The PDK used here is ASAP7 with modified .lib files: the timing, capacitance and power values were changed, while the .lef, .gds and wire RC files are unchanged. All results below are for the modified .lib, and differ from what the original PDK gives.

`src/rtl/store_pkg.sv`:
```
// Shared types for the store buffer: default depth, FSM states
// and the pending-store entry layout.
package store_pkg;

  localparam int SB_DEPTH = 4;

  typedef enum logic {
    IDLE = 1'b0,
    BUSY = 1'b1
  } state_t;

  typedef struct packed {
    logic [31:0] addr;
    logic [31:0] data;
  } entry_t;

endpackage

```
`src/rtl/store_buffer_if.sv`:
```
// Store-stage, data-memory and forwarding signals of the store buffer.
// The slave modport is the buffer; the master is its environment.
interface store_buffer_if;

  logic        st_valid;
  logic [31:0] st_addr;
  logic [31:0] st_data;
  logic        st_ready;

  logic        mem_req;
  logic [31:0] mem_addr;
  logic [31:0] mem_wdata;
  logic        mem_ack;

  logic [31:0] ld_addr;
  logic        fwd_hit;
  logic [31:0] fwd_data;

  logic        empty;
  logic        err;

  modport slave (
    input  st_valid, st_addr, st_data,
    input  mem_ack, ld_addr,
    output st_ready, mem_req, mem_addr, mem_wdata,
    output fwd_hit, fwd_data, empty, err
  );

  modport master (
    output st_valid, st_addr, st_data,
    output mem_ack, ld_addr,
    input  st_ready, mem_req, mem_addr, mem_wdata,
    input  fwd_hit, fwd_data, empty, err
  );

endinterface

```
`src/rtl/sb_fifo.sv`:
```
// Pending-store FIFO: storage, wrap-around pointers and occupancy.
// Slots are exposed so the owner can search them for forwarding.
module sb_fifo
  import store_pkg::*;
#(
  parameter int DEPTH = SB_DEPTH
) (
  input  logic                     clk,
  input  logic                     reset,
  input  logic                     push,
  input  logic                     pop,
  input  entry_t                   entry,
  output entry_t                   head,
  output entry_t [DEPTH-1:0]       slots,
  output logic [$clog2(DEPTH)-1:0] rd_ptr,
  output logic [$clog2(DEPTH):0]   count
);

  localparam int PW = $clog2(DEPTH);
  localparam int CW = PW + 1;

  logic [PW-1:0] wr_ptr;

  always_ff @(posedge clk or negedge reset) begin
    if (!reset) begin
      wr_ptr <= '0;
      rd_ptr <= '0;
      count  <= '0;
    end else begin
      if (push) wr_ptr <= wr_ptr + PW'(1);
      if (pop)  rd_ptr <= rd_ptr + PW'(1);
      count <= count + CW'(push) - CW'(pop);
    end
  end

  // Payload needs no reset: count gates every use of it.
  always_ff @(posedge clk) begin
    if (push) slots[wr_ptr] <= entry;
  end

  assign head = slots[rd_ptr];

endmodule

```
`src/rtl/store_buffer.sv`:
```
// Store buffer: in-order write queue toward data memory with
// combinational youngest-match store-to-load forwarding.
module store_buffer
  import store_pkg::*;
#(
  parameter int DEPTH = SB_DEPTH
) (
  input logic           clk,
  input logic           reset,
  store_buffer_if.slave bus
);

  localparam int PW = $clog2(DEPTH);
  localparam int CW = PW + 1;

  state_t             state;
  state_t             state_nx;
  entry_t             head;
  entry_t             wr_entry;
  entry_t [DEPTH-1:0] slots;
  logic [PW-1:0]      rd_ptr;
  logic [CW-1:0]      count;
  logic               hs;
  logic               aligned;
  logic               push;
  logic               pop;
  logic               busy;
  logic               err_q;

  assign busy         = (state == BUSY);
  assign aligned      = (bus.st_addr[1:0] == 2'b00);
  assign bus.st_ready = (count != CW'(DEPTH));
  assign hs           = bus.st_valid & bus.st_ready;
  assign push         = hs & aligned;
  assign pop          = busy & bus.mem_ack;

  assign wr_entry.addr = bus.st_addr;
  assign wr_entry.data = bus.st_data;

  sb_fifo #(.DEPTH(DEPTH)) u_fifo (
    .clk    (clk),
    .reset  (reset),
    .push   (push),
    .pop    (pop),
    .entry  (wr_entry),
    .head   (head),
    .slots  (slots),
    .rd_ptr (rd_ptr),
    .count  (count)
  );

  always_ff @(posedge clk or negedge reset) begin
    if (!reset) state <= IDLE;
    else        state <= state_nx;
  end

  always_comb begin
    state_nx = state;
    unique case (state)
      IDLE: if (count != '0 || push) state_nx = BUSY;
      BUSY: if (pop && count == CW'(1) && !push) state_nx = IDLE;
      default: state_nx = IDLE;
    endcase
  end

  assign bus.mem_req   = busy;
  assign bus.mem_addr  = busy ? head.addr : '0;
  assign bus.mem_wdata = busy ? head.data : '0;
  assign bus.empty     = (count == '0) & ~busy;

  always_ff @(posedge clk or negedge reset) begin
    if (!reset)             err_q <= 1'b0;
    else if (hs & ~aligned) err_q <= 1'b1;
  end

  assign bus.err = err_q;

  // Walk oldest to youngest so the last match is the youngest.
  always_comb begin
    bus.fwd_hit  = 1'b0;
    bus.fwd_data = '0;
    for (int i = 0; i < DEPTH; i++) begin
      if (CW'(i) < count &&
          slots[rd_ptr + PW'(i)].addr[31:2] == bus.ld_addr[31:2]) begin
        bus.fwd_hit  = 1'b1;
        bus.fwd_data = slots[rd_ptr + PW'(i)].data;
      end
    end
  end

endmodule

```
`src/flat_wrapper.sv`:
```
// flat-port wrapper written by rule: the top's interface ports become plain ports
module store_buffer_flat import store_pkg::*;
#(
  parameter int DEPTH = SB_DEPTH
)
  (clk, reset, bus_st_valid, bus_st_addr, bus_st_data, bus_mem_ack, bus_ld_addr, bus_st_ready, bus_mem_req, bus_mem_addr, bus_mem_wdata, bus_fwd_hit, bus_fwd_data, bus_empty, bus_err);
  store_buffer_if bus_i ();
  input logic clk;
  input logic reset;
  input wire logic [$bits(bus_i.st_valid)-1:0] bus_st_valid;
  input wire logic [$bits(bus_i.st_addr)-1:0] bus_st_addr;
  input wire logic [$bits(bus_i.st_data)-1:0] bus_st_data;
  input wire logic [$bits(bus_i.mem_ack)-1:0] bus_mem_ack;
  input wire logic [$bits(bus_i.ld_addr)-1:0] bus_ld_addr;
  output wire logic [$bits(bus_i.st_ready)-1:0] bus_st_ready;
  output wire logic [$bits(bus_i.mem_req)-1:0] bus_mem_req;
  output wire logic [$bits(bus_i.mem_addr)-1:0] bus_mem_addr;
  output wire logic [$bits(bus_i.mem_wdata)-1:0] bus_mem_wdata;
  output wire logic [$bits(bus_i.fwd_hit)-1:0] bus_fwd_hit;
  output wire logic [$bits(bus_i.fwd_data)-1:0] bus_fwd_data;
  output wire logic [$bits(bus_i.empty)-1:0] bus_empty;
  output wire logic [$bits(bus_i.err)-1:0] bus_err;
  assign bus_i.st_valid = bus_st_valid;
  assign bus_i.st_addr = bus_st_addr;
  assign bus_i.st_data = bus_st_data;
  assign bus_i.mem_ack = bus_mem_ack;
  assign bus_i.ld_addr = bus_ld_addr;
  assign bus_st_ready = bus_i.st_ready;
  assign bus_mem_req = bus_i.mem_req;
  assign bus_mem_addr = bus_i.mem_addr;
  assign bus_mem_wdata = bus_i.mem_wdata;
  assign bus_fwd_hit = bus_i.fwd_hit;
  assign bus_fwd_data = bus_i.fwd_data;
  assign bus_empty = bus_i.empty;
  assign bus_err = bus_i.err;
  store_buffer #(.DEPTH(DEPTH)) u_core (.clk(clk), .reset(reset), .bus(bus_i));
endmodule
```
`config.mk`:
```
export PLATFORM = asap7
export DESIGN_NAME = store_buffer_flat
export DESIGN_NICKNAME = d
export VERILOG_FILES = /design/src/rtl/store_pkg.sv /design/src/rtl/store_buffer_if.sv /design/src/rtl/sb_fifo.sv /design/src/rtl/store_buffer.sv /design/src/flat_wrapper.sv
export SDC_FILE = /design/constraint.sdc
export NUM_CORES = 1
export LEC_CHECK = 0
export BUFFER_PORTS_ARGS = -buffer_cell BUFx2_ASAP7_75t_R
export CORE_MARGIN = 1
export CORE_UTILIZATION = 49
export CORNER = TC
export DETAILED_ROUTE_END_ITERATION = 7
export GPL_ROUTABILITY_DRIVEN = 0
export PLACE_DENSITY = 0.8
export SYNTH_ARGS = -nofsm -noshare
export SYNTH_HDL_FRONTEND = slang
export SYNTH_HIERARCHICAL = 1
export SYNTH_MINIMUM_KEEP_SIZE = 0
export SYNTH_SLANG_ARGS = --single-unit
export TC_NLDM_LIB_FILES = /design/modified/asap7sc7p5t_AO_RVT_TT_nldm_211120.lib /design/modified/asap7sc7p5t_INVBUF_RVT_TT_nldm_220122.lib /design/modified/asap7sc7p5t_OA_RVT_TT_nldm_211120.lib /design/modified/asap7sc7p5t_SIMPLE_RVT_TT_nldm_211120.lib /design/modified/asap7sc7p5t_SEQ_RVT_TT_nldm_220123.lib
```
`constraint.sdc`:
```
# times in ps, capacitances in fF
create_clock -name clk -period 1360 [get_ports clk]
set_input_delay 272 -clock clk [delete_from_list [all_inputs] [get_ports clk]]
set_output_delay 272 -clock clk [all_outputs]
set_load 2 [all_outputs]
```
`asap7_excerpts/config.mk`:
```
# From asap7/config.mk (excerpt)
# The design's config.mk overrides what is set with ?=.
export DONT_USE_CELLS          = *x1p*_ASAP7* *xp*_ASAP7*
export DONT_USE_CELLS          += SDF* ICG*
export PLACE_DENSITY ?= 0.60
export MIN_ROUTING_LAYER       ?= M2
export MIN_CLK_ROUTING_LAYER   ?= M4
export MAX_ROUTING_LAYER       ?= M7
```
`asap7_excerpts/tech.lef`:
```
# From asap7/lef/asap7_tech_1x_201209.lef (excerpt)
LAYER M2
  TYPE ROUTING ;
  DIRECTION HORIZONTAL ;
  WIDTH 0.018 ;
  PITCH 0.045 0.036 ;
END M2
LAYER M3
  TYPE ROUTING ;
  DIRECTION VERTICAL ;
  PITCH 0.036 ;
  WIDTH 0.018 ;
END M3
LAYER M4
  TYPE ROUTING ;
  DIRECTION HORIZONTAL ;
  PITCH 0.048 ;
  WIDTH 0.024 ;
END M4
LAYER M5
  TYPE ROUTING ;
  DIRECTION VERTICAL ;
  PITCH 0.048 ;
  WIDTH 0.024 ;
END M5
LAYER M6
  TYPE ROUTING ;
  DIRECTION HORIZONTAL ;
  PITCH 0.064 ;
  WIDTH 0.032 ;
END M6
LAYER M7
  TYPE ROUTING ;
  DIRECTION VERTICAL ;
  PITCH 0.064 ;
  WIDTH 0.032 ;
  TYPE ROUTING ;
  DIRECTION VERTICAL ;
END M7
# From asap7/lef/asap7sc7p5t_28_R_1x_220121a.lef (excerpt)
SITE asap7sc7p5t
  CLASS CORE ;
  SIZE 0.054 BY 0.270 ;
END asap7sc7p5t
```
`asap7_excerpts/setRC.tcl`:
```
# From asap7/setRC.tcl (excerpt)
# kohm/um and fF/um, for estimates until the routed wires are extracted.
set_layer_rc -layer M2 -resistance 4.62311E-02 -capacitance 1.84542E-01
set_layer_rc -layer M3 -resistance 3.63251E-02 -capacitance 1.53955E-01
set_layer_rc -layer M4 -resistance 2.03083E-02 -capacitance 1.89434E-01
set_layer_rc -layer M5 -resistance 1.93005E-02 -capacitance 1.71593E-01
set_layer_rc -layer M6 -resistance 1.18619E-02 -capacitance 1.76146E-01
set_layer_rc -layer M7 -resistance 1.25311E-02 -capacitance 1.47030E-01
set_wire_rc -signal -resistance 3.23151E-02 -capacitance 1.73323E-01
set_wire_rc -clock -resistance 5.13971E-02 -capacitance 1.44549E-01
```
`asap7_excerpts/modified/cells.lib`:
```
/* modified .lib (not the original values) */
/* Excerpt of the modified library that the flow read. It holds, for a selection of cell families,
   the type with the most instances after synthesis of run 1. Some cells of the worst setup path
   after layout of run 1 are included. Delay tables are given for some arcs of that path, cut to the
   rows and columns near its slews and loads. Of an arc's conditions, only those that set its delay
   on the path are kept. Further tables are examples, with their first few index points only. Units
   and nominal conditions, the same in each file, are given once. Other cells, attributes and tables
   are omitted. */
/* /design/modified/asap7sc7p5t_AO_RVT_TT_nldm_211120.lib (modified) */
library (asap7sc7p5t_AO_RVT_TT_nldm_211120) {
  delay_model : table_lookup;
  capacitive_load_unit (1,ff);
  leakage_power_unit : "1pW";
  time_unit : "1ps";
  voltage_unit : "1V";
  nom_voltage : 0.7;
  lu_table_template (delay_template_7x7_x1) {
    variable_1 : input_net_transition;
    variable_2 : total_output_net_capacitance;
  }
  power_lut_template (power_template_7x7_x1) {
    variable_1 : input_transition_time;
    variable_2 : total_output_net_capacitance;
  }
  cell (AO21x1_ASAP7_75t_R) {
    area : 0.08748;
    leakage_power () {
      value : 138.32;
    }
    pin (Y) {
      direction : output;
      function : "(A1 * A2) + (B)";
      internal_power () {
        related_pin : "B";
        when : "(!A1 * !A2)";
        rise_power (power_template_7x7_x1) {
          index_1 ("5, 10, 20");
          index_2 ("0.72, 1.44");
          values ( \
            "0.082879, 0.0862033", \
            "0.0794678, 0.0826043", \
            "0.0761255, 0.078769" \
          );
        }
      }
    }
    pin (A1) {
      direction : input;
      capacitance : 0.583826;
    }
    pin (A2) {
      direction : input;
      capacitance : 0.598521;
    }
    pin (B) {
      direction : input;
      capacitance : 0.599274;
    }
  }
  cell (AO22x2_ASAP7_75t_R) {
    area : 0.1458;
    pin (Y) {
      direction : output;
      function : "(A1 * A2) + (B1 * B2)";
      timing () {
        related_pin : "A1";
        timing_sense : positive_unate;
        timing_type : combinational;
        when : "(A2 * !B1 * B2)";
        cell_fall (delay_template_7x7_x1) {
          index_1 ("10, 20, 40");
          index_2 ("1.44, 2.88, 5.76");
          values ( \
            "30.504, 34.3439, 40.6692", \
            "33.4378, 37.2839, 43.6072", \
            "38.9459, 42.775, 49.2158" \
          );
        }
      }
    }
    pin (A1) {
      direction : input;
      capacitance : 0.535704;
    }
    pin (A2) {
      direction : input;
      capacitance : 0.586612;
    }
    pin (B1) {
      direction : input;
      capacitance : 0.573414;
    }
    pin (B2) {
      direction : input;
      capacitance : 0.614136;
    }
  }
}
/* /design/modified/asap7sc7p5t_INVBUF_RVT_TT_nldm_220122.lib (modified) */
library (asap7sc7p5t_INVBUF_RVT_TT_nldm_211120) {
  lu_table_template (delay_template_7x7_x1) {
    variable_1 : input_net_transition;
    variable_2 : total_output_net_capacitance;
  }
  cell (BUFx2_ASAP7_75t_R) {
    area : 0.0729;
    leakage_power () {
      value : 175.99;
    }
    pin (Y) {
      direction : output;
      function : "A";
    }
    pin (A) {
      direction : input;
      capacitance : 0.603735;
    }
  }
  cell (BUFx3_ASAP7_75t_R) {
    area : 0.08748;
    pin (Y) {
      direction : output;
      function : "A";
      timing () {
        related_pin : "A";
        timing_sense : positive_unate;
        timing_type : combinational;
        cell_rise (delay_template_7x7_x1) {
          index_1 ("20, 40, 80");
          index_2 ("23.04, 46.08");
          values ( \
            "50.1283, 80.6707", \
            "55.5787, 85.9752", \
            "62.842, 93.3083" \
          );
        }
      }
    }
    pin (A) {
      direction : input;
      capacitance : 0.711437;
    }
  }
  cell (INVx1_ASAP7_75t_R) {
    area : 0.04374;
    leakage_power () {
      value : 101.294;
    }
    pin (Y) {
      direction : output;
      function : "!A";
    }
    pin (A) {
      direction : input;
      capacitance : 0.849301;
    }
  }
  cell (INVx8_ASAP7_75t_R) {
    area : 0.1458;
    pin (Y) {
      direction : output;
      function : "!A";
      timing () {
        related_pin : "A";
        timing_sense : negative_unate;
        timing_type : combinational;
        cell_fall (delay_template_7x7_x1) {
          index_1 ("80, 160");
          index_2 ("11.52, 23.04, 46.08");
          values ( \
            "32.7509, 46.3344, 66.2714", \
            "42.7571, 61.4286, 88.9322" \
          );
        }
      }
    }
    pin (A) {
      direction : input;
      capacitance : 6.31648;
    }
  }
}
/* /design/modified/asap7sc7p5t_OA_RVT_TT_nldm_211120.lib (modified) */
library (asap7sc7p5t_OA_RVT_TT_nldm_211120) {
  lu_table_template (delay_template_7x7_x1) {
    variable_1 : input_net_transition;
    variable_2 : total_output_net_capacitance;
  }
  power_lut_template (power_template_7x7_x1) {
    variable_1 : input_transition_time;
    variable_2 : total_output_net_capacitance;
  }
  cell (OA211x2_ASAP7_75t_R) {
    area : 0.11664;
    pin (Y) {
      direction : output;
      function : "(A1 * B * C) + (A2 * B * C)";
      timing () {
        related_pin : "B";
        timing_sense : positive_unate;
        timing_type : combinational;
        when : "(A1 * !A2 * C)";
        cell_rise (delay_template_7x7_x1) {
          index_1 ("40, 80, 160, 320");
          index_2 ("1.44, 2.88");
          values ( \
            "43.7412, 48.7802", \
            "51.9887, 57.2832", \
            "63.5359, 69.0689", \
            "76.4454, 82.6192" \
          );
        }
      }
    }
    pin (A1) {
      direction : input;
      capacitance : 0.522258;
    }
    pin (A2) {
      direction : input;
      capacitance : 0.553092;
    }
    pin (B) {
      direction : input;
      capacitance : 0.421379;
    }
    pin (C) {
      direction : input;
      capacitance : 0.432766;
    }
  }
  cell (OA21x2_ASAP7_75t_R) {
    area : 0.10206;
    leakage_power () {
      value : 282.737;
    }
    pin (Y) {
      direction : output;
      function : "(A1 * B) + (A2 * B)";
      internal_power () {
        related_pin : "B";
        when : "(!A1 * A2)";
        rise_power (power_template_7x7_x1) {
          index_1 ("5, 10, 20");
          index_2 ("1.44, 2.88, 5.76");
          values ( \
            "0.166483, 0.174528, 0.182691", \
            "0.162934, 0.170736, 0.179108", \
            "0.158923, 0.162535, 0.171627" \
          );
        }
      }
    }
    pin (A1) {
      direction : input;
      capacitance : 0.593512;
    }
    pin (A2) {
      direction : input;
      capacitance : 0.625833;
    }
    pin (B) {
      direction : input;
      capacitance : 0.61274;
    }
  }
}
/* /design/modified/asap7sc7p5t_SIMPLE_RVT_TT_nldm_211120.lib (modified) */
library (asap7sc7p5t_SIMPLE_RVT_TT_nldm_211120) {
  lu_table_template (delay_template_7x7_x1) {
    variable_1 : input_net_transition;
    variable_2 : total_output_net_capacitance;
  }
  cell (AND2x2_ASAP7_75t_R) {
    area : 0.08748;
    leakage_power () {
      value : 199.215;
    }
    pin (Y) {
      direction : output;
      function : "(A * B)";
      timing () {
        related_pin : "A";
        timing_sense : positive_unate;
        timing_type : combinational;
        cell_rise (delay_template_7x7_x1) {
          index_1 ("5, 10, 20");
          index_2 ("1.44, 2.88");
          values ( \
            "14.52, 17.1975", \
            "15.4251, 18.0945", \
            "17.1501, 19.8149" \
          );
        }
      }
    }
    pin (A) {
      direction : input;
      capacitance : 0.507492;
    }
    pin (B) {
      direction : input;
      capacitance : 0.552638;
    }
  }
  cell (FAx1_ASAP7_75t_R) {
    area : 0.20412;
    leakage_power () {
      value : 248.261;
    }
    pin (CON) {
      direction : output;
      function : "(!A * !B) + (!A * !CI) + (!B * !CI)";
      timing () {
        related_pin : "A";
        timing_sense : negative_unate;
        timing_type : combinational;
        cell_rise (delay_template_7x7_x1) {
          index_1 ("5, 10");
          index_2 ("0.72, 1.44, 2.88");
          values ( \
            "19.0407, 24.6262, 35.7362", \
            "20.6267, 26.2656, 37.3619" \
          );
        }
      }
    }
    pin (SN) {
      direction : output;
      function : "(A * B * !CI) + (A * !B * CI) + (!A * B * CI) + (!A * !B * !CI)";
    }
    pin (A) {
      direction : input;
      capacitance : 2.26543;
    }
    pin (B) {
      direction : input;
      capacitance : 2.47592;
    }
    pin (CI) {
      direction : input;
      capacitance : 1.85313;
    }
  }
  cell (NAND2x1_ASAP7_75t_R) {
    area : 0.08748;
    leakage_power () {
      value : 142.327;
    }
    pin (Y) {
      direction : output;
      function : "(!A) + (!B)";
      timing () {
        related_pin : "A";
        timing_sense : negative_unate;
        timing_type : combinational;
        cell_rise (delay_template_7x7_x1) {
          index_1 ("80, 160, 320");
          index_2 ("0.72, 1.44");
          values ( \
            "30.9427, 36.9383", \
            "42.8592, 51.042", \
            "60.8823, 71.6756" \
          );
        }
      }
    }
    pin (A) {
      direction : input;
      capacitance : 1.18822;
    }
    pin (B) {
      direction : input;
      capacitance : 1.1884;
    }
  }
  cell (NOR2x1_ASAP7_75t_R) {
    area : 0.08748;
    leakage_power () {
      value : 96.0135;
    }
    pin (Y) {
      direction : output;
      function : "(!A * !B)";
    }
    pin (A) {
      direction : input;
      capacitance : 1.31178;
    }
    pin (B) {
      direction : input;
      capacitance : 1.33251;
    }
  }
  cell (NOR3x1_ASAP7_75t_R) {
    area : 0.16038;
    pin (Y) {
      direction : output;
      function : "(!A * !B * !C)";
      timing () {
        related_pin : "A";
        timing_sense : negative_unate;
        timing_type : combinational;
        cell_rise (delay_template_7x7_x1) {
          index_1 ("20, 40");
          index_2 ("1.44, 2.88");
          values ( \
            "16.9312, 22.8899", \
            "21.1295, 28.7291" \
          );
        }
      }
    }
    pin (A) {
      direction : input;
      capacitance : 1.72375;
    }
    pin (B) {
      direction : input;
      capacitance : 1.67446;
    }
    pin (C) {
      direction : input;
      capacitance : 1.61811;
    }
  }
  cell (OR3x1_ASAP7_75t_R) {
    area : 0.08748;
    leakage_power () {
      value : 172.876;
    }
    pin (Y) {
      direction : output;
      function : "(A) + (B) + (C)";
    }
    pin (A) {
      direction : input;
      capacitance : 0.579679;
    }
    pin (B) {
      direction : input;
      capacitance : 0.542001;
    }
    pin (C) {
      direction : input;
      capacitance : 0.542281;
    }
  }
  cell (OR5x1_ASAP7_75t_R) {
    area : 0.11664;
    pin (Y) {
      direction : output;
      function : "(A) + (B) + (C) + (D) + (E)";
      timing () {
        related_pin : "D";
        timing_sense : positive_unate;
        timing_type : combinational;
        cell_fall (delay_template_7x7_x1) {
          index_1 ("5, 10, 20");
          index_2 ("1.44, 2.88");
          values ( \
            "39.3692, 45.1963", \
            "40.2957, 46.0988", \
            "41.8981, 47.7212" \
          );
        }
      }
    }
    pin (A) {
      direction : input;
      capacitance : 0.506328;
    }
    pin (B) {
      direction : input;
      capacitance : 0.460274;
    }
    pin (C) {
      direction : input;
      capacitance : 0.458646;
    }
    pin (D) {
      direction : input;
      capacitance : 0.459263;
    }
    pin (E) {
      direction : input;
      capacitance : 0.495825;
    }
  }
  cell (TIEHIx1_ASAP7_75t_R) {
    area : 0.04374;
    leakage_power () {
      value : 1.81504;
    }
    pin (H) {
      direction : output;
      function : "1";
    }
  }
  cell (XNOR2x2_ASAP7_75t_R) {
    area : 0.16038;
    leakage_power () {
      value : 366.632;
    }
    pin (Y) {
      direction : output;
      function : "(A * B) + (!A * !B)";
      timing () {
        related_pin : "B";
        timing_sense : negative_unate;
        timing_type : combinational;
        when : "!A";
        cell_fall (delay_template_7x7_x1) {
          index_1 ("20, 40, 80");
          index_2 ("1.44, 2.88, 5.76");
          values ( \
            "48.5625, 53.1914, 60.7336", \
            "53.5455, 58.1683, 65.7043", \
            "60.6947, 65.2841, 72.797" \
          );
        }
      }
    }
    pin (A) {
      direction : input;
      capacitance : 1.34226;
    }
    pin (B) {
      direction : input;
      capacitance : 1.29768;
    }
  }
}
/* /design/modified/asap7sc7p5t_SEQ_RVT_TT_nldm_220123.lib (modified) */
library (asap7sc7p5t_SEQ_RVT_TT_nldm_220123) {
  lu_table_template (delay_template_7x7) {
    variable_1 : input_net_transition;
    variable_2 : total_output_net_capacitance;
  }
  power_lut_template (passive_power_template_7x1) {
    variable_1 : input_transition_time;
  }
  cell (DFFASRHQNx1_ASAP7_75t_R) {
    area : 0.37908;
    pin (QN) {
      direction : output;
      function : "IQN";
      timing () {
        related_pin : "CLK";
        timing_sense : non_unate;
        timing_type : rising_edge;
        cell_rise (delay_template_7x7) {
          index_1 ("10, 20, 40");
          index_2 ("5.76, 11.52");
          values ( \
            "99.4312, 129.294", \
            "103.562, 133.45", \
            "110.423, 140.281" \
          );
        }
      }
    }
    pin (CLK) {
      direction : input;
      capacitance : 0.523076;
    }
    pin (D) {
      direction : input;
      capacitance : 0.634697;
    }
    pin (RESETN) {
      direction : input;
      capacitance : 0.835963;
    }
    pin (SETN) {
      direction : input;
      capacitance : 1.21978;
    }
    ff (IQN,IQNN) {
      clear : "!SETN";
      clocked_on : "CLK";
      next_state : "!D";
      preset : "!RESETN";
    }
  }
  cell (DFFHQNx1_ASAP7_75t_R) {
    area : 0.2916;
    leakage_power () {
      value : 282.577;
    }
    pin (QN) {
      direction : output;
      function : "IQN";
    }
    pin (CLK) {
      direction : input;
      capacitance : 0.536452;
      internal_power () {
        when : "(!D * !QN)";
        fall_power (passive_power_template_7x1) {
          index_1 ("5, 10");
          values ( \
            "0.384471, 0.382171" \
          );
        }
      }
    }
    pin (D) {
      direction : input;
      capacitance : 0.631469;
    }
    ff (IQN,IQNN) {
      clocked_on : "CLK";
      next_state : "!D";
    }
  }
}
```
Results with the modified .lib:
## Word level (Yosys, flattened, before mapping)

Cells that the tools add are included.

- Input bits: 100
- Output and inout port bits: 101
- Logic and storage cells: 78
- Register bits after elaboration: 265

- Add/subtract/negate cells: 6
- Bitwise operators: 7
- Reduce and logical (&&, ||, !) cells: 12
- Magnitude comparators: 10
- Multiplexer cells: 24
- Equal/unequal tests: 6

Operators by type and width:

| cell | number |
|---|---|
| $bmux 64 s2 | 4 |
| $mux 64 | 5 |
| $bwmux 256 | 1 |
| $mux 32 | 6 |
| $demux 64 s2 | 1 |
| $eq 30x30->1 | 4 |
| $lt 2x3->1 const B | 5 |
| $logic_and 1x1->1 | 7 |
| $lt 1x3->1 const A | 2 |
| $lt 2x3->1 const A | 2 |
| $mux 1 | 6 |
| $and 1x1->1 | 5 |
| $add 2x1->2 const B | 2 |
| $add 2x2->2 const B | 2 |
| $add 3x1->3 | 1 |
| $eq 3x1->1 const B | 1 |
| $logic_not 3->1 | 1 |
| $ne 3x3->1 const B | 1 |
| $reduce_bool 3->1 | 1 |
| $sub 3x1->3 | 1 |
| $ge 2x1->1 const B | 1 |
| $logic_not 2->1 | 1 |
| $not 1->1 | 2 |
| $pmux 1 s2 | 1 |
| 2 further kinds | 2 |

## Logic depth before layout (Yosys ltp)

Gate-level depths: netlist of run 1.

- Depth after elaboration: 8
- Mapped depth: 17
- Depth with buffers taken out: 10

## Hierarchy

Netlist of run 1, hierarchy kept.

By module, submodules not included:

| module | times used | area an instance (um2) | cells each |
|---|---|---|---|
| sb_fifo | 1 | 183.110 | 1515 |
| store_buffer | 1 | 168.297 | 1744 |

## Least setup slack after synthesis of run 1

OpenSTA, ideal clock, no wires.

- Path type: input to output
- Start: input bus_ld_addr[24]
- End: output bus_fwd_data[22]
- Stages on the path: 9
- Arrival time: 592.6 ps
- Setup slack: 495.4 ps
- Required time: 1088.0 ps
- Path through: INVx1 XNOR2x2 OA211x2 OR5x1 NOR3x1 NAND3x1 BUFx2 AO221x1 AO22x2

- Longest elaborated chain between the ends: 6
- Elaborated cells on any way between the ends: 12
- Classes of those cells: eq/ne (4); mux (4); reduce/logical (4)

Ends and longest elaborated chain:

| element | RTL line | text |
|---|---|---|
| from (decl) | flat_wrapper.sv:14 | `input wire logic [$bits(bus_i.ld_addr)-1:0] bus_ld_addr;` |
| $eq 30x30->1 | store_buffer.sv:84 | `slots[rd_ptr + PW'(i)].addr[31:2] == bus.ld_addr[31:2]) begin` |
| $logic_and 1x1->1 | store_buffer.sv:83 | `if (CW'(i) < count &&` |
| $mux 32 (3 in series) | store_buffer.sv:83 |  |
| $mux 32 * | store_buffer.sv:83 |  |
| to (decl) | flat_wrapper.sv:20 | `output wire logic [$bits(bus_i.fwd_data)-1:0] bus_fwd_data;` |

Every way passes the cells marked *; elsewhere a longest branch is shown, timed or not.

## Worst setup path after layout of run 1

- Start: register u_core.u_fifo.rd_ptr[1]
- End: output bus_fwd_data[3]

- Longest elaborated chain between the ends: 8
- Elaborated cells on any way between the ends: 23
- Classes of those cells: add/sub (3); eq/ne (4); mux (12); reduce/logical (4)

Ends and longest elaborated chain:

| element | RTL line | text |
|---|---|---|
| from (decl) | sb_fifo.sv:15 | `output logic [$clog2(DEPTH)-1:0] rd_ptr,` |
| from (signal assigned) | sb_fifo.sv:31 | `if (pop) rd_ptr <= rd_ptr + PW'(1);` |
| $add 2x1->2 or $bmux 64 s2 (tied branches) | store_buffer.sv:84, store_buffer.sv:86 |  |
| $bmux 64 s2 or $mux 64 (tied branches) | store_buffer.sv:84, store_buffer.sv:86 |  |
| $mux 64 (implied by the code) or $eq 30x30->1 (tied branches) | store_buffer.sv:84 |  |
| $eq 30x30->1 or $logic_and 1x1->1 (tied branches) | store_buffer.sv:84, store_buffer.sv:83 |  |
| $logic_and 1x1->1 or $mux 32 (tied branches) | store_buffer.sv:83 |  |
| $mux 32 (2 in series) | store_buffer.sv:83 |  |
| $mux 32 * | store_buffer.sv:83 |  |

Every way passes the cells marked *; elsewhere a longest branch is shown, timed or not. The select of a mux whose other input is x is not followed.

## The excerpt's cells in the synthesized netlist of run 1

Cells by type:

| cell type | number | area of all instances (um2) |
|---|---|---|
| AO21x1 | 448 | 39.191 |
| INVx1 | 371 | 16.228 |
| OA21x2 | 324 | 33.067 |
| AND2x2 | 289 | 25.282 |
| NAND2x1 | 271 | 23.707 |
| DFFHQNx1 | 256 | 74.650 |
| BUFx2 | 226 | 16.475 |
| OA211x2 | 165 | 19.246 |
| NOR2x1 | 152 | 13.297 |
| OR3x1 | 90 | 7.873 |
| BUFx3 | 53 | 4.636 |
| XNOR2x2 | 47 | 7.538 |
| AO22x2 | 30 | 4.374 |
| DFFASRHQNx1 | 9 | 3.412 |
| NOR3x1 | 6 | 0.962 |
| OR5x1 | 2 | 0.233 |
| TIEHIx1 | 2 | 0.087 |
| FAx1 | 1 | 0.204 |
| types not in the excerpt (29) | 517 | 60.944 |
| total | 3259 | 351.407 |

## Worst setup path after layout of run 1, arc by arc

With extracted wires. A load is pins plus wire; the timer also models wire resistance, so a delay can differ from the table's value at that load.

- Path type: register to output
- Launch clock arrival: 88.1 ps

Arc by arc:

| cell type | pins | edges | wire delay to the input (ps) | input slew (ps) | fanout | load capacitance (fF) | arc delay (ps) |
|---|---|---|---|---|---|---|---|
| DFFASRHQNx1 | CLK->QN | rise->rise | 0.0 | 17.9 | 3 | 8.02 | 114.1 |
| INVx8 | A->Y | rise->fall | 0.6 | 104.5 | 44 | 41.90 | 52.3 |
| BUFx10 | A->Y | fall->fall | 9.3 | 115.1 | 180 | 140.10 | 65.8 |
| NAND2x1 | A->Y | fall->rise | 138.7 | 438.9 | 2 | 1.26 | 83.9 |
| OA211x2 | B->Y | rise->rise | 0.1 | 85.1 | 1 | 0.81 | 50.4 |
| AO21x1 | B->Y | rise->rise | 0.1 | 29.3 | 1 | 1.39 | 25.4 |
| XNOR2x2 | B->Y | rise->fall | 0.1 | 22.3 | 1 | 0.56 | 46.3 |
| OR5x1 | D->Y | fall->fall | 0.0 | 11.6 | 1 | 1.83 | 42.1 |
| NOR3x1 | A->Y | fall->rise | 0.1 | 20.1 | 1 | 1.91 | 18.8 |
| BUFx3 | A->Y | rise->rise | 0.4 | 26.5 | 33 | 29.95 | 56.9 |
| NAND3x1 | A->Y | rise->fall | 2.0 | 100.6 | 1 | 0.75 | 17.6 |
| BUFx3 | A->Y | fall->fall | 0.1 | 25.4 | 33 | 28.62 | 49.3 |
| AO221x1 | A1->Y | fall->fall | 9.6 | 81.8 | 1 | 0.61 | 44.4 |
| AO22x2 | A1->Y | fall->fall | 0.0 | 14.0 | 1 | 1.84 | 32.6 |
| BUFx2 | A->Y | fall->fall | 0.3 | 19.6 | 1 | 2.42 | 25.6 |

- Arrival time: 975.2 ps
- Required time: 1088.0 ps
- Setup slack: 112.8 ps

Results with the modified .lib:
==> results by group, run 1 <==
Synth
  – Post-synthesis instance total: 3259
  – Proportion of netlist area held by the largest area contributor: a little over a fifth
  – Complex-gate fraction of the synthesized area: 34.7%
  – Number of warning messages in the yosys log: 34
  – Summed instance area of the synthesized netlist: 351 µm²
  – Ranking of synthesized cells by area: DFFHQNx1, AO21x1, OA21x2
  – Cell with the most instances after synthesis: AO21x1
  – Xor/xnor share of the synthesized area: 3.01%
  – Part of the Yosys area used for sequential elements: 22.2%
  – Per-instance average area after synthesis: around 0.11 µm²
  – Flip-flop and latch count after synthesis: between 200 and 300
  – Post-synthesis adder-cell area fraction: less than 1%
  – Top cell type by total area after synthesis: DFFHQNx1
  – Most used standard cells in the synthesized netlist: AO21x1, INVx1, OA21x2
  – Async S/R FF share, synth: between 3 and 4%
  – Largest family of logic cells by synthesized area: compound AO/OA/AOI/OAI gates
  – Most common flop cell mapped by yosys: DFFHQNx1
  – Simple-gate share of the synthesized area: ~28%
  – Unique masters post-synth: 47

Timing
  – Final hold violation count: 0
  – Max Clk Rate: 802 MHz
  – Number of setup violations in the final report: 0
  – Worst-margin pin slew: approximately 460 ps
  – Unrepaired setup endpoints after global routing: no
  – Remaining max-slew budget at the tightest pin: -44.2%
  – Clock period minus worst slack: 1247 ps
  – Final Max Slew Viols: between 150 and 200
  – Final worst clock skew: approximately 8.6 ps
  – Setup TNS: 0 ps
  – Final critical-path share of the clock period: approximately nine tenths

Routing
  – DRC Markers: 0
  – M2 wire length: 3200 µm
  – Starting DRT DRC Count: approximately 740
  – Residual antenna-violating net count after detailed routing: 0
  – WL M3: roughly 4600 µm
  – DRT Pass-1 Iters: 5
  – Number of vias per cell after detailed routing: ~8.5
  – Detailed-route via count: 29261
  – Detailed-route wire length per cell: between 2 and 3 µm
  – Final wirelength: slightly above 9000 µm
  – Wire length on M4: between 1000 and 1500 µm

Critical path
  – Library cell appearing most often on the critical path: BUFx3
  – Path type of the worst setup path: reg2out
  – Sort of element at the end of the critical path: primary output
  – Worst Path Arrival: slightly below 1000 ps
  – Max Fanout on Critical Path: 180
  – Peak per-stage delay on the critical path: ~110 ps
  – Sort of element at the start of the critical path: flop
  – Data required time of the critical path: roughly 1100 ps
  – Slowest cell on crit path: DFFASRHQNx1
  – Critical-path cell list: INVx8 > BUFx10 > NAND2x1 > OA211x2 > AO21x1 > XNOR2x2 > OR5x1 > NOR3x1 > BUFx3 > NAND3x1 > BUFx3 > AO221x1 > AO22x2 > BUFx2

Place
  – Placed wire-length estimate: approximately 6000 µm
  – Post-detailed-placement cell area: between 300 and 400 µm²
  – Number of buffers inserted by port buffering: ~200

Cells and area
  – Layout cell share with drive strength beyond 1: between 30% and 40%
  – Final Cell Area: 357 µm²
  – Final-stage net count: around 3300
  – Antenna Cells: 0
  – P&R area growth vs syn: 1.72%

Clocking
  – Clk pin slew, worst setup/hold paths: around 19 ps
  – Maximum buffer depth of the clock tree: 3
  – CTS hold repair buffers: 0
  – Total number of clock tree sinks: between 200 and 300
  – Inserted Clock Buffers: 16
  – Post-CTS Setup Bufs: 0
  – Clock H-tree levels: 1
  – CTS tree: built
  – CTS Root Cell: BUFx8
  – Post-CTS sizing: 0
  – Worst-skew pair later-pin latency: 89 ps

Global route
  – Overflow left after global routing: 0
  – Number of global-route vias before repair: between 20000 and 25000
  – Overall Global Routing Usage: 12.7%
  – Largest net degree at the start of global routing: 200
  – Wire length of the first global-routing pass: 13600 µm

Job
  – Max-Cap Viols: 0

Floorplanning
  – Floorplan row count: between 90 and 100
  – Placeable core region: between 700 and 800 µm²
  – Initial standard-cell utilization of the core: between 40% and 50%
  – Total Die Area: 828 µm²
  – Number of top-level pins: about 200
  – Die Wd: about 29 µm
  – Die Span Y: approximately 29 µm

Status
  – Violated checks: slew limit
  – Status: finished with violations

Min path
  – Hold Path Class: reg2reg

Power and ir drop
  – Worst vdd rail ir drop: roughly 4.5 mV
  – Leakage component of the power: 419 nW
  – Cell Pwr Density: 6430 nW/µm²
## flip-flops by register name (all words and copies together) (netlist names)
name,cells
u_core/u_fifo/wr_ptr,2
u_core/u_fifo/slots,256
u_core/u_fifo/count,3
u_core/bus.err,1
u_core/bus.mem_req,1
u_core/u_fifo/rd_ptr,2
## cell families (layout without fill, tap and decap cells)
| family | Yosys count | count (layout) |
|---|---|---|
| AO/OA/AOI/OAI | 1167 | 1167 |
| XOR/XNOR | 66 | 66 |
| adder cells (fa/ha/maj) | 1 | 1 |
| buffers and inverters | 690 | 637 |
| flip-flops | 265 | 265 |
| other | 2 | 9 |
| AND/OR/NAND/NOR | 1068 | 1068 |
## critical path: cells and delay by family (launching register included)
kind	cells	cell delay (ps)
XOR/XNOR	1	46
buffers and inverters	5	250
AO/OA/AOI/OAI	4	153
flip-flops	1	114
AND/OR/NAND/NOR	4	162
## power by group
part,switching (W),total [W],internal [W],leakage [nW]
clock network,0.0000976,0.000150,0.0000525,12.1
logic,0.000996,0.00178,0.000785,332
registers,0.0000730,0.000368,0.000295,74.0
total,0.00117,0.00230,0.00113,419
## metal layers
metal  global-route usage [%]  share of wire (%)  vias up
M4                       2.88                 12      224
M6                          0              0.097        0
M3                       26.6                 49     2224
M2                       29.3                 34    15762
M7                          0                  0        -
M5                       3.03                3.9        6
M1                          -                  -    11045
## cells in the final DEF, fill, tap and decap left out, drive strengths merged, types with 19 or more instances in the layout
| master | count |
|---|---|
| AND4 | 115 |
| OR3 | 90 |
| AND3 | 39 |
| NOR2 | 153 |
| AOI22 | 21 |
| AO221 | 35 |
| AO21 | 488 |
| DFFHQN | 256 |
| XOR2 | 19 |
| AND2 | 289 |
| INV | 385 |
| XNOR2 | 47 |
| OA21 | 324 |
| BUF | 252 |
| OR4 | 75 |
| AOI21 | 48 |
| NAND2 | 272 |
| OA211 | 165 |
| AO22 | 35 |
## through the flow
step	worst slack, ps	util (%)	std cells	hold WS, ps	power (W)
detailed placement	332	49.6	3430	84.9	0.00212
floorplan	495	-	3266	82.9	0.00195
CTS	234	50.5	3458	85.1	0.00227
global placement	337	49.6	3430	85.4	0.00211
finish	113	50.5	3459	84.7	0.00230
global route	195	50.5	3459	86.6	0.00237
## final cells by class
| cell class | count | area, µm² |
|---|---|---|
| Sequential cell | 265 | 78.1 |
| Inverter | 377 | 16.9 |
| Tie cell | 9 | 0.394 |
| Clock inverter | 8 | 0.671 |
| Fill cell | 3786 | 350 |
| Multi-Input combinational cell | 2302 | 230 |
| Tap cell | 246 | 7.17 |
| Clock buffer | 20 | 5.32 |
| Timing Repair Buffer | 232 | 18.6 |
## final timing paths
path	startpoint	end	slack [ps]	cells after the start
max	u_core/u_fifo/rd_ptr[1]	bus_fwd_data[3]	113	14
min	u_core/bus.err	u_core/bus.err	85	2
max reg2reg	u_core/u_fifo/count[2]	u_core/u_fifo/slots[115]	745	9
min reg2reg	u_core/bus.err	u_core/bus.err	85	2
max in group asynchronous	reset	u_core/u_fifo/rd_ptr[1]	1162	1
min in group asynchronous	reset	u_core/u_fifo/count[1]	174	1
No activity file was read; power rests on OpenSTA's default activity.
==> inputs of run 2 (changes only) <==
--- a/config.mk
+++ b/config.mk
@@ -6,7 +6,6 @@
 export NUM_CORES = 1
 export LEC_CHECK = 0
 export BUFFER_PORTS_ARGS = -buffer_cell BUFx2_ASAP7_75t_R
-export CORE_MARGIN = 1
 export CORE_UTILIZATION = 49
 export CORNER = TC
 export DETAILED_ROUTE_END_ITERATION = 7
==> constraint.sdc (replaced) <==
# times in ps, capacitances in fF
create_clock -name clk -period 1270 [get_ports clk]
set_input_delay 254 -clock clk [delete_from_list [all_inputs] [get_ports clk]]
set_output_delay 254 -clock clk [all_outputs]
set_load 2 [all_outputs]
Results with the modified .lib:
==> run 2 against run 1 <==
- critical endpoint is now bus_fwd_data[4]
- power grew 6.5%
- the flow still finishes with violations (slew limit)
- first-iteration DRC count grew 20%
- routed wire length shrank 0.28%
- die area is the same
- global-route usage grew 0.13 points
- register-to-register slack lost 90 ps
==> results by group, run 2 (same netlist as run 1, synthesis figures left out) <==
Critical path
  – Sort of element at the end of the critical path: primary output (unchanged)
  – Critical-path cell list: INVx8 > BUFx10 > NAND2x1 > OA21x2 > AOI211x1 > OR4x1 > OR4x1 > OR3x1 > OR5x2 > OA21x2 > AO22x2 > BUFx2 (was INVx8 > BUFx10 > NAND2x1 > OA211x2 > AO21x1 > XNOR2x2 > OR5x1 > NOR3x1 > BUFx3 > NAND3x1 > BUFx3 > AO221x1 > AO22x2 > BUFx2)
  – Worst Path Arrival: 933 ps (was 975 ps)
  – Peak per-stage delay on the critical path: 109 ps (was 114 ps)
  – Endpoint of the lowest-slack register-to-register path: u_core/u_fifo/slots[112] (was u_core/u_fifo/slots[115])
  – Sort of element at the start of the critical path: flop (unchanged)
  – Setup slack, reg-to-reg: 655 ps (was 745 ps)
  – Data required time of the critical path: 1016 ps (was 1088 ps)
  – Launch point of the worst reg-to-reg path: u_core/u_fifo/count[2] (unchanged)
  – Cell count of the worst reg-to-reg path: 9 (unchanged)
  – Slowest cell on crit path: DFFASRHQNx1 (unchanged)
  – Path type of the worst setup path: reg2out (unchanged)
  – Crit path depth: 12 (was 14)
  – Count of buffering cells on the critical path with inverters included: 3 (was 5)
  – Cell class contributing the biggest share of worst-path delay: simple AND/OR/NAND/NOR gates (was buffers and inverters)
  – Max Fanout on Critical Path: 187 (was 180)

Status
  – Violated checks: slew limit (unchanged)
  – Status: finished with violations (unchanged)

Power and ir drop
  – Share of power burned in registers: 16.2% (was 16.0%)
  – Leakage component of the power: 417 nW (was 419 nW)
  – Switching power share of the total: 50.6% (was 50.7%)
  – Comb pwr share: 77.6% (was 77.5%)
  – Clock Power Share: 6.2% (was 6.5%)
  – Power Internal: 0.00121 W (was 0.00113 W)
  – Net load switching power: 0.00124 W (was 0.00117 W)
  – Cell Pwr Density: 6860 nW/µm² (was 6430 nW/µm²)
  – Worst vdd rail ir drop: 3.66 mV (was 4.53 mV)

Cells and area
  – Layout fillers: 3914 (was 3786)
  – Register name with the most flops: u_core/u_fifo/slots (unchanged)
  – Utilization after layout: 50.4% (was 50.5%)
  – Largest registers in the final layout: u_core/u_fifo/slots (256), u_core/u_fifo/count (3) (unchanged)
  – P&R area growth vs syn: 1.52% (was 1.72%)
  – Commonest cells after routing, fill and taps aside: AO21x1, INVx1, OA21x2, AND2x2, NAND2x1 (unchanged)
  – Multi-input combinational cell area: 230 µm² (unchanged)
  – Layout cell share with drive strength beyond 1: 37.6% (was 37.7%)
  – Sequential standard cell area: 78.1 µm² (unchanged)
  – Flip-flop count of the largest register after layout: 256 (unchanged)
  – Final-stage net count: 3305 (was 3304)
  – Most frequent standard cell in the layout excluding fill and tap cells: AO21x1 (unchanged)
  – Antenna Cells: 0 (unchanged)

Job
  – Max-Cap Viols: 0 (unchanged)

Routing
  – Detailed-route via count: 28879 (was 29261)
  – M2 wire length: 3050 µm (was 3200 µm)
  – WL M3: 4540 µm (was 4560 µm)
  – Residual antenna-violating net count after detailed routing: 0 (unchanged)
  – Detailed-route wire length per cell: 2.68 µm (about the same)
  – Final wirelength: 9250 µm (was 9280 µm)
  – DRC Markers: 0 (unchanged)
  – Starting DRT DRC Count: 882 (was 738)
  – Number of vias per cell after detailed routing: 8.36 (was 8.46)
  – Wire length on M4: 1290 µm (was 1150 µm)
  – DRT Pass-1 Iters: 4 (was 5)

Min path
  – Hold Path Origin: u_core/bus.err (unchanged)
  – Hold Path Class: reg2reg (unchanged)
  – Hold Path Depth: 2 (unchanged)
  – Endpoint with the worst hold slack: u_core/bus.err (unchanged)

Global route
  – Wire length of the first global-routing pass: 13700 µm (was 13600 µm)
  – M4 demand-to-capacity share in global routing: 3.73% (was 2.88%)
  – Largest net degree at the start of global routing: 198 (was 200)
  – Number of global-route vias before repair: 25083 (was 24734)
  – M3 usage in global routing: 26.9% (was 26.6%)
  – Overall Global Routing Usage: 12.9% (was 12.7%)
  – Most utilized layer in the global route result: M2 (unchanged)
  – M2 Use GR: 28.7% (was 29.3%)
  – Overflow left after global routing: 0 (unchanged)

Clocking
  – Worst-skew pair later-pin latency: 90 ps (was 89 ps)
  – Clk pin slew, worst setup/hold paths: 18 ps (was 19 ps)
  – Post-CTS sizing: 0 (unchanged)
  – CTS hold repair buffers: 0 (unchanged)
  – Maximum buffer depth of the clock tree: 3 (unchanged)
  – Clock H-tree levels: 1 (unchanged)
  – Total number of clock tree sinks: 265 (unchanged)
  – Post-CTS Setup Bufs: 0 (unchanged)
  – Inserted Clock Buffers: 16 (unchanged)
  – CTS tree: built (unchanged)
  – CTS Root Cell: BUFx8 (unchanged)

Timing
  – Final worst clock skew: 8.06 ps (was 8.64 ps)
  – Worst-margin pin slew: 397 ps (was 461 ps)
  – Unrepaired setup endpoints after global routing: no (unchanged)
  – Final Max Slew Viols: 103 (was 184)
  – Clock period minus worst slack: around 1200 ps
  – Final-layout worst hold slack: 84.3 ps (was 84.7 ps)
  – Final hold violation count: 0 (unchanged)
  – Number of setup violations in the final report: 0 (unchanged)
  – Setup TNS: 0 ps (unchanged)
  – Max Clk Rate: between 800 and 900 MHz
  – Remaining max-slew budget at the tightest pin: -24.0% (was -44.2%)
  – Final critical-path share of the clock period: 93.5%
  – Slack of the critical path: 82.9 ps (was 113 ps)

Place
  – Post-Place Worst Slack: 272 ps (was 332 ps)
  – Number of buffers inserted by port buffering: 198 (unchanged)
  – Placed wire-length estimate: 6000 µm (was 5970 µm)

Floorplanning
  – Initial standard-cell utilization of the core: 49.7% (unchanged)
  – Floorplan row count: 98 (unchanged)
  – Placeable core region: 707 µm² (unchanged)
  – Die Span Y: 28.8 µm (unchanged)
  – Total Die Area: 828 µm² (unchanged)
  – Number of top-level pins: 201 (unchanged)
  – Die Wd: 28.8 µm (unchanged)
## run 2: cell types whose count changed in the layout (fill, tap and decap cells not counted), sizes merged
| cell | before | now |
|---|---|---|
| INV | 385 | 380 |
| BUF | 252 | 254 |
## run 2: worst max-delay path by stage
stage	startpoint	to	slack [ps]
after global routing	u_core/u_fifo/rd_ptr[0]	bus_fwd_data[31]	101
after CTS	u_core/u_fifo/rd_ptr[0]	bus_fwd_data[31]	166
after detailed placement	u_core/u_fifo/rd_ptr[1]	bus_fwd_data[31]	272
final	u_core/u_fifo/rd_ptr[1]	bus_fwd_data[4]	83
after floorplan	bus_ld_addr[24]	bus_fwd_data[22]	441
after global placement	u_core/u_fifo/rd_ptr[0]	bus_fwd_data[4]	258
## run 2: power groups by stage
stage	clock network (W)	logic, W	registers [W]
2_1_floorplan	0	0.00169	0.000394
3_3_place_gp	0	0.00186	0.000402
3_5_place_dp	0	0.00187	0.000404
4_1_cts	0.000151	0.00188	0.000397
5_1_grt	0.000159	0.00197	0.000403
6_report	0.000152	0.00190	0.000397
## run 2: worst min-delay path, delay by kind of cell (launching register included)
family,cells,cell delay (ps)
flops,1,67
simple gates,1,20
buf+inv,1,16
## run 2: area by class of cell
type	count	area share [%]
tap	246	2.01
clock inverter	3	0.0531
clock buffer	21	1.50
multi-input combinational	2302	64.6
sequential	265	21.9
tie	9	0.110
timing repair buffer	233	5.15
inverter	377	4.73
## run 2: metal layers
metal / vias up / part of all wire [%]
M6: 0 / 0.032
M2: 15449 / 33
M1: 11043 / -
M4: 250 / 14
M3: 2132 / 49
M7: - / 0
M5: 5 / 4.0
## run 2: per-stage QoR
step	total power, W	area [µm²]	instances
2_1_floorplan	0.00209	352	3266
3_3_place_gp	0.00226	351	3432
3_5_place_dp	0.00228	351	3432
4_1_cts	0.00243	357	3456
5_1_grt	0.00253	357	3456
6_report	0.00245	357	3456
